===== src/rtl/sha256d_nonce_scan.sv =====
// Nonce-scan controller for a double SHA-256 core: serves the block header,
// steps the nonce, and compares each digest against a 256-bit target.
//
// Ports:
//   clk, rst_n           clock, synchronous active-low reset
//   wr_en/addr/data      host header writes (words 0..18, ignored while busy)
//   target               256-bit numeric difficulty target
//   nonce_start/end      inclusive scan range, captured on go
//   go, abort            start scan (IDLE only) / stop at next hash boundary
//   hash_start           one-cycle start strobe to the hasher
//   bus_rq/addr/data/rdy hasher word-request bus, combinational, zero wait
//   hash_in, hash_done   digest (big-endian bytes) and completion strobe
//   busy, found          scan in progress / winner seen this scan
//   exhausted            range finished without stopping on a win
//   found_nonce          last winning nonce
//   cur_nonce            nonce currently being hashed
module sha256d_nonce_scan #(
    parameter bit STOP_ON_FOUND = 1'b1
) (
    input  logic         clk,
    input  logic         rst_n,
    input  logic         wr_en,
    input  logic [4:0]   wr_addr,
    input  logic [31:0]  wr_data,
    input  logic [255:0] target,
    input  logic [31:0]  nonce_start,
    input  logic [31:0]  nonce_end,
    input  logic         go,
    input  logic         abort,
    output logic         hash_start,
    input  logic         bus_rq,
    input  logic [4:0]   bus_addr,
    output logic [31:0]  bus_data,
    output logic         bus_rdy,
    input  logic [255:0] hash_in,
    input  logic         hash_done,
    output logic         busy,
    output logic         found,
    output logic         exhausted,
    output logic [31:0]  found_nonce,
    output logic [31:0]  cur_nonce
);

    typedef enum logic [2:0] {
        S_IDLE,
        S_START,
        S_WAIT,
        S_CHECK,
        S_DONE
    } state_t;

    state_t         state_q, state_d;
    logic           busy_q, busy_d;
    logic           found_q, found_d;
    logic           exh_q, exh_d;
    logic           abort_q, abort_d;
    logic [31:0]    fnonce_q, fnonce_d;
    logic [31:0]    cur_q, cur_d;
    logic [31:0]    end_q, end_d;
    logic [255:0]   digest_q, digest_d;
    logic [31:0]    hdr_q [0:18];

    logic [255:0]   hash_num;
    logic           win;
    logic [31:0]    nonce_le;

    // Header storage has no reset; the host reloads it per job.
    always_ff @(posedge clk) begin
        if (wr_en && !busy_q && (wr_addr < 5'd19)) begin
            hdr_q[wr_addr] <= wr_data;
        end
    end

    // The header nonce field is little-endian.
    assign nonce_le = {cur_q[7:0], cur_q[15:8], cur_q[23:16], cur_q[31:24]};

    always_comb begin
        bus_data = '0;
        if (bus_rq) begin
            if (bus_addr < 5'd19) begin
                bus_data = hdr_q[bus_addr];
            end else if (bus_addr == 5'd19) begin
                bus_data = nonce_le;
            end
        end
    end

    assign bus_rdy = bus_rq;

    // Digest byte 31 becomes the numeric MSB (Bitcoin hash ordering).
    always_comb begin
        for (int i = 0; i < 32; i++) begin
            hash_num[8*i +: 8] = digest_q[8*(31-i) +: 8];
        end
    end

    assign win = (hash_num <= target);

    always_ff @(posedge clk) begin
        if (!rst_n) begin
            state_q  <= S_IDLE;
            busy_q   <= 1'b0;
            found_q  <= 1'b0;
            exh_q    <= 1'b0;
            abort_q  <= 1'b0;
            fnonce_q <= '0;
            cur_q    <= '0;
            end_q    <= '0;
            digest_q <= '0;
        end else begin
            state_q  <= state_d;
            busy_q   <= busy_d;
            found_q  <= found_d;
            exh_q    <= exh_d;
            abort_q  <= abort_d;
            fnonce_q <= fnonce_d;
            cur_q    <= cur_d;
            end_q    <= end_d;
            digest_q <= digest_d;
        end
    end

    always_comb begin
        state_d  = state_q;
        busy_d   = busy_q;
        found_d  = found_q;
        exh_d    = exh_q;
        fnonce_d = fnonce_q;
        cur_d    = cur_q;
        end_d    = end_q;
        digest_d = digest_q;
        // The hasher cannot be interrupted, so abort is only remembered
        // here and acted on at the next CHECK.
        abort_d  = abort_q | (busy_q & abort);

        unique case (state_q)
            S_IDLE: begin
                if (go) begin
                    cur_d   = nonce_start;
                    end_d   = nonce_end;
                    found_d = 1'b0;
                    exh_d   = 1'b0;
                    busy_d  = 1'b1;
                    abort_d = 1'b0;
                    state_d = S_START;
                end
            end
            S_START: begin
                state_d = S_WAIT;
            end
            S_WAIT: begin
                if (hash_done) begin
                    digest_d = hash_in;
                    state_d  = S_CHECK;
                end
            end
            S_CHECK: begin
                if (win) begin
                    found_d  = 1'b1;
                    fnonce_d = cur_q;
                end
                if (win && STOP_ON_FOUND) begin
                    state_d = S_DONE;
                end else if (abort_q) begin
                    state_d = S_DONE;
                end else if (cur_q == end_q) begin
                    exh_d   = 1'b1;
                    state_d = S_DONE;
                end else begin
                    cur_d   = cur_q + 32'd1;
                    state_d = S_START;
                end
            end
            S_DONE: begin
                busy_d  = 1'b0;
                abort_d = 1'b0;
                state_d = S_IDLE;
            end
            default: begin
                state_d = S_IDLE;
            end
        endcase
    end

    assign hash_start  = (state_q == S_START);
    assign busy        = busy_q;
    assign found       = found_q;
    assign exhausted   = exh_q;
    assign found_nonce = fnonce_q;
    assign cur_nonce   = cur_q;

endmodule

===== config.mk =====
export PLATFORM = asap7
export DESIGN_NAME = sha256d_nonce_scan
export DESIGN_NICKNAME = d
export VERILOG_FILES = /design/src/rtl/sha256d_nonce_scan.sv
export SDC_FILE = /design/constraint.sdc
export NUM_CORES = 2
export LEC_CHECK = 0
export ABC_AREA = 0
export BUFFER_PORTS_ARGS = -buffer_cell BUFx2_ASAP7_75t_R
export CORE_MARGIN = 1
export CORE_UTILIZATION = 45
export CORNER = TC
export CTS_BUF_LIST = BUFx16f_ASAP7_75t_R
export DETAILED_ROUTE_END_ITERATION = 16
export GPL_ROUTABILITY_DRIVEN = 1
export PLACE_DENSITY = 0.65
export SYNTH_ARGS = -nofsm -noshare
export SYNTH_HDL_FRONTEND = slang
export SYNTH_SLANG_ARGS = --single-unit

===== constraint.sdc =====
# times in ps, capacitances in fF
create_clock -name clk -period 1370 [get_ports clk]
set_input_delay 274 -clock clk [delete_from_list [all_inputs] [get_ports clk]]
set_output_delay 274 -clock clk [all_outputs]
set_load 2 [all_outputs]

[After elaboration in Yosys (flattened, before gate mapping)]
Memories as Yosys holds them, arrays and structs flattened.
Index checks and enable logic that the tools add are counted.
Storage, ports and cells
  output and inout port bits: 101
  memories: 1
  bits in writable memories: 608
  logic and storage cells: 70
  bits in registers: 359
  input port bits: 625
Cells by class
  add/subtract/negate cells: 1
  reductions and logical operators: 14
  magnitude comparators: 3
  muxes and demuxes: 27
  equal/unequal tests: 13
  bitwise gates (word level): 2
Memories
  hdr_q: words 19, width 32, rd ports 1, clocked after memory_dff 0, wr ports 1, line 61  | logic [31:0] hdr_q [0:18];
Operators with widths (number)
  <= comparator 256 bit: 1
  2-to-1 mux 32 bit: 7
  case mux 32 bit (2 select lines): 1
  adder 32 x 1 -> 32 bit (second input constant): 1
  == test 32 bit: 1
  2-to-1 mux 3 bit: 5
  != test 2 bit (second input constant): 7
  case mux 3 bit (4 select lines): 1
  < comparator 5 bit (second input constant): 2
  AND reduction 2 bit: 5
  AND reduction 5 bit: 2
  2-to-1 mux 1 bit: 9
  case mux 1 bit (2 select lines): 4
  == test 3 x 2 -> 1 bit (second input constant): 2
  == test 5 bit (second input constant): 1
  nonzero test 2 bit: 2
  == test 3 x 1 -> 1 bit (second input constant): 1
  == test 3 bit (second input constant): 1
  logical NOT 3 bit: 1
  AND reduction 3 bit: 1
  logical AND 1 bit: 2
  bitwise AND 1 bit: 1
  logical NOT 1 bit: 1
  OR 1 bit: 1

[Logic depth before layout (Yosys ltp)]
  depth in word-level cells: 5
  mapped depth: 13
  mapped depth without buffers: 11

[Worst setup path before layout]
No wires, ideal clock.
  path kind: input -> output
  start: in bus_addr[1]
  end: out bus_data[23]
  buffers on the path: 3
  setup slack: 566.3 ps
  cell stages on the path: 10
  arrival time: 529.7 ps
  cell sequence: BUFx2 > BUFx2 > BUFx2 > NAND2x1 > OA211x2 > OR3x1 > AND3x1 > OR3x1 > AND3x1 > OA21x2
On the way
  cells in the longest elaborated chain, start to end: 4
  elaborated cells between the ends (all ways): 6
  classes of those cells: 1 x order compare; 1 x eq/ne; 3 x mux; 1 x memory
Ends and longest elaborated chain
  start, declared: line 32  | input logic [4:0] bus_addr,
  parallel branches: the longest is 2 deep, another holds memory read (19 x 32 bit)
  2-to-1 mux 32 bit *: line 80  | if (bus_addr < 5'd19) begin
  2-to-1 mux 32 bit *: line 79  | if (bus_rq) begin
  end, declared: line 33  | output logic [31:0] bus_data,
Mark *: on every way between the ends.

[Worst setup path in the final report]
  start: in bus_addr[0]
  end: out bus_data[6]
The elaborated chain is that of the path after synthesis.

==> impl_metrics.ini <==
[status]
status = finished, final reports clean

[synthesis]
synthCells = 5647
synth.lib_cells_used.distinct = 37
yosysWarnings = 1
synth_seq_cells = 967
seq_area_frac_synth = 0.391
avgSynthCellArea_um2 = 0.128
syn-num-nets = 6272
syn-cell-area_um2 = 721

[power]
switching_share = 0.286
p_seq_frac = 0.492
switching_power_mw = 0.731
powerDensity_nw_per_um2 = 3270
p_leak_nw = 661
ir_worst_vdd_mv = 1.54
pwr-share-clk = 0.243
comb_power_share = 0.264
p_int_mw = 1.82

[sta]
grt_setup_unrepaired = no
skew_ps = 12.7
min_period_ps = 1093
slew_viol_final = 0
setup_viol = 0
max_clock_freq_mhz = 915
holdWs_ps = 59.6
hold_viol_final = 0
min_period_over_period = 0.798
slew_headroom = 0.141
worst-slew-pin-transition_ps = 275
fin_tns_setup_ps = 0

[cells_and_area]
seq_area_um2 = 282
final_cell_mix = DFFHQNx1 (967), AO21x1 (832), BUFx2 (721)
finalNetCount = 6641
synthToLayoutAreaGrowth_pct = 8.27
drive_gt1_frac = 0.351
multi_input_area_um2 = 393
layout_commonest_cell = DFFHQNx1
n_fill_cell = 8155
antenna_cells = 0

[setup_path]
r2r-end = cur_nonce[26]
r2r_slack_ps = 710
critical_path_required_ps = 1096
crit_fanout = 85
r2r_cells = 12
worstSetupPathType = primary input to output pin
critPathArrivalTime_ps = 819
start_kind = primary input
regToRegStartpoint = digest_q[143]
endpoint_kind = output pin

[min_path]
hold_path_startpoint = exhausted
min_to = exhausted
hold_depth = 1
hp-class = flip-flop to flip-flop

[clock_tree]
cts_setup_buffers = 0
clock-sinks = 967
clock_latency_ps = 95
numCtsBuffers = 54
ctsHtreeMaxLevel = 2
ctsHoldBuffers = 0
clk_pin_slew_ps = 21
cts_tree = built
cts_buffer_depth = 3
clockRootBuffer = BUFx16f
cts.repair.resized = 0

[die]
io_pins = 726
row_count = 147
die_y_um = 42.0
core_um2 = 1590
die_x_um = 42.0
floorplan.initialDensity = 0.455
die_area_um2 = 1770

[global_route]
grt_usage = 0.128
first_global_vias = 44656
grt_max_degree = 226
grt_pass1_wl_um = 27900
gr-total-overflow = 0

[detailed_routing]
routedWlPerCell_um = 3.09
drtIter0Drc = 1242
ant_nets = 0
vias = 52839
dr_wl_m3_um = 8570
wl_m4_um = 2540
drtPass1Iterations = 4
wl_m2_um = 7610
postRouteWirelength_um = 19900
vias_per_cell = 8.22
drc = 0

[placement]
port_buffers = 725
gp_congestion = 0.611
dp_hpwl_um = 13600

[flow_run]
maxCapViolCount = 0
sequential cells by signal (all words and copies together), names as in the netlist:
register,count
hdr_q,608
digest_q,256
cur_nonce,32
end_q,32
found_nonce,32
state_q,3
abort_q,1
busy,1
exhausted,1
found,1
through the flow:
step                power, mW  cell area [µm²]  utilization  std cells  worst slack, ps
floorplan                1.85              721            -       5647              566
finish                   2.55              781        0.492       6425              277
global route             2.62              781        0.492       6425              262
CTS                      2.55              779        0.491       6422              325
global placement         1.95              756        0.477       6325              323
detailed placement       1.95              756        0.477       6325              326
Yosys cell counts (all sizes together):
| library cell | number | area (µm²) |
|---|---|---|
| AND2 | 211 | 18.5 |
| AND3 | 89 | 7.79 |
| AND4 | 18 | 1.84 |
| AND5 | 6 | 0.700 |
| AO21 | 832 | 72.8 |
| AO211 | 1 | 0.233 |
| AO22 | 14 | 1.84 |
| AO221 | 7 | 1.02 |
| AO222 | 3 | 0.525 |
| AO32 | 30 | 3.50 |
| AOI21 | 26 | 3.03 |
| AOI211 | 12 | 2.10 |
| AOI22 | 1 | 0.146 |
| AOI221 | 2 | 0.408 |
| BUF | 469 | 34.2 |
| DFFHQN | 967 | 282 |
| INV | 261 | 11.4 |
| MAJ | 59 | 7.74 |
| NAND2 | 606 | 53.0 |
| NAND3 | 2 | 0.321 |
| NOR2 | 697 | 61.0 |
| NOR3 | 9 | 1.44 |
| OA21 | 100 | 10.2 |
| OA211 | 534 | 62.3 |
| OA22 | 50 | 7.29 |
| OA221 | 3 | 0.700 |
| OA222 | 1 | 0.175 |
| OA31 | 1 | 0.219 |
| OAI21 | 77 | 8.98 |
| OAI22 | 15 | 2.19 |
| OR2 | 93 | 8.14 |
| OR3 | 174 | 15.2 |
| OR4 | 58 | 5.92 |
| OR5 | 22 | 2.57 |
| XNOR2 | 134 | 21.5 |
| XOR2 | 63 | 10.1 |
logic make-up after synthesis:
logic type	after synthesis	share of synthesized area
compound gates	1709	0.246
xor+xnor	197	0.0438
fa+ha+maj	59	0.0107
buf+inv	730	0.0633
flops	967	0.391
simple gates	1985	0.245
power by group through the flow:
stage | logic [mW] | clock network [mW] | registers [mW]
5_1_grt | 0.705 | 0.649 | 1.27
3_3_place_gp | 0.661 | 0 | 1.29
2_1_floorplan | 0.586 | 0 | 1.26
4_1_cts | 0.669 | 0.625 | 1.26
6_report | 0.674 | 0.622 | 1.26
3_5_place_dp | 0.665 | 0 | 1.29
area by class of cell:
class / count / share of cell area
repair buffers: 782 / 0.0771
inverters: 261 / 0.0147
multi-input cells: 3950 / 0.504
flip-flops and latches: 967 / 0.361
clock buffers: 58 / 0.0238
well taps: 368 / 0.0137
clock inverters: 39 / 0.00545
how the worst max path moves through the flow:
stage	from	endpoint	slack (ps)
2_1_floorplan	bus_addr[1]	bus_data[23]	566
3_3_place_gp	bus_addr[0]	bus_data[7]	323
3_5_place_dp	bus_addr[0]	bus_data[7]	326
4_1_cts	bus_addr[0]	bus_data[7]	325
5_1_grt	bus_addr[0]	bus_data[7]	262
6_report	bus_addr[0]	bus_data[6]	277
critical path, cell delays in order:
cell,delay [ps]
BUFx6f,27
BUFx10,46
BUFx24,56
BUFx3,82
AND2x2,44
AO21x1,16
OA21x2,22
OAI21x1,11
OA211x2,38
OR3x1,30
AND3x1,29
OA21x2,31
BUFx2,25
layer usage:
| layer | part of all wire | up-vias | track usage |
|---|---|---|---|
| M7 | 0.00060 | - | 0.000501 |
| M6 | 0.00010 | 28 | 0.000140 |
| M5 | 0.057 | 28 | 0.0414 |
| M4 | 0.13 | 639 | 0.0479 |
| M3 | 0.43 | 3199 | 0.236 |
| M2 | 0.38 | 28955 | 0.308 |
| M1 | - | 19990 | - |
(Power assumes the default switching activity.)
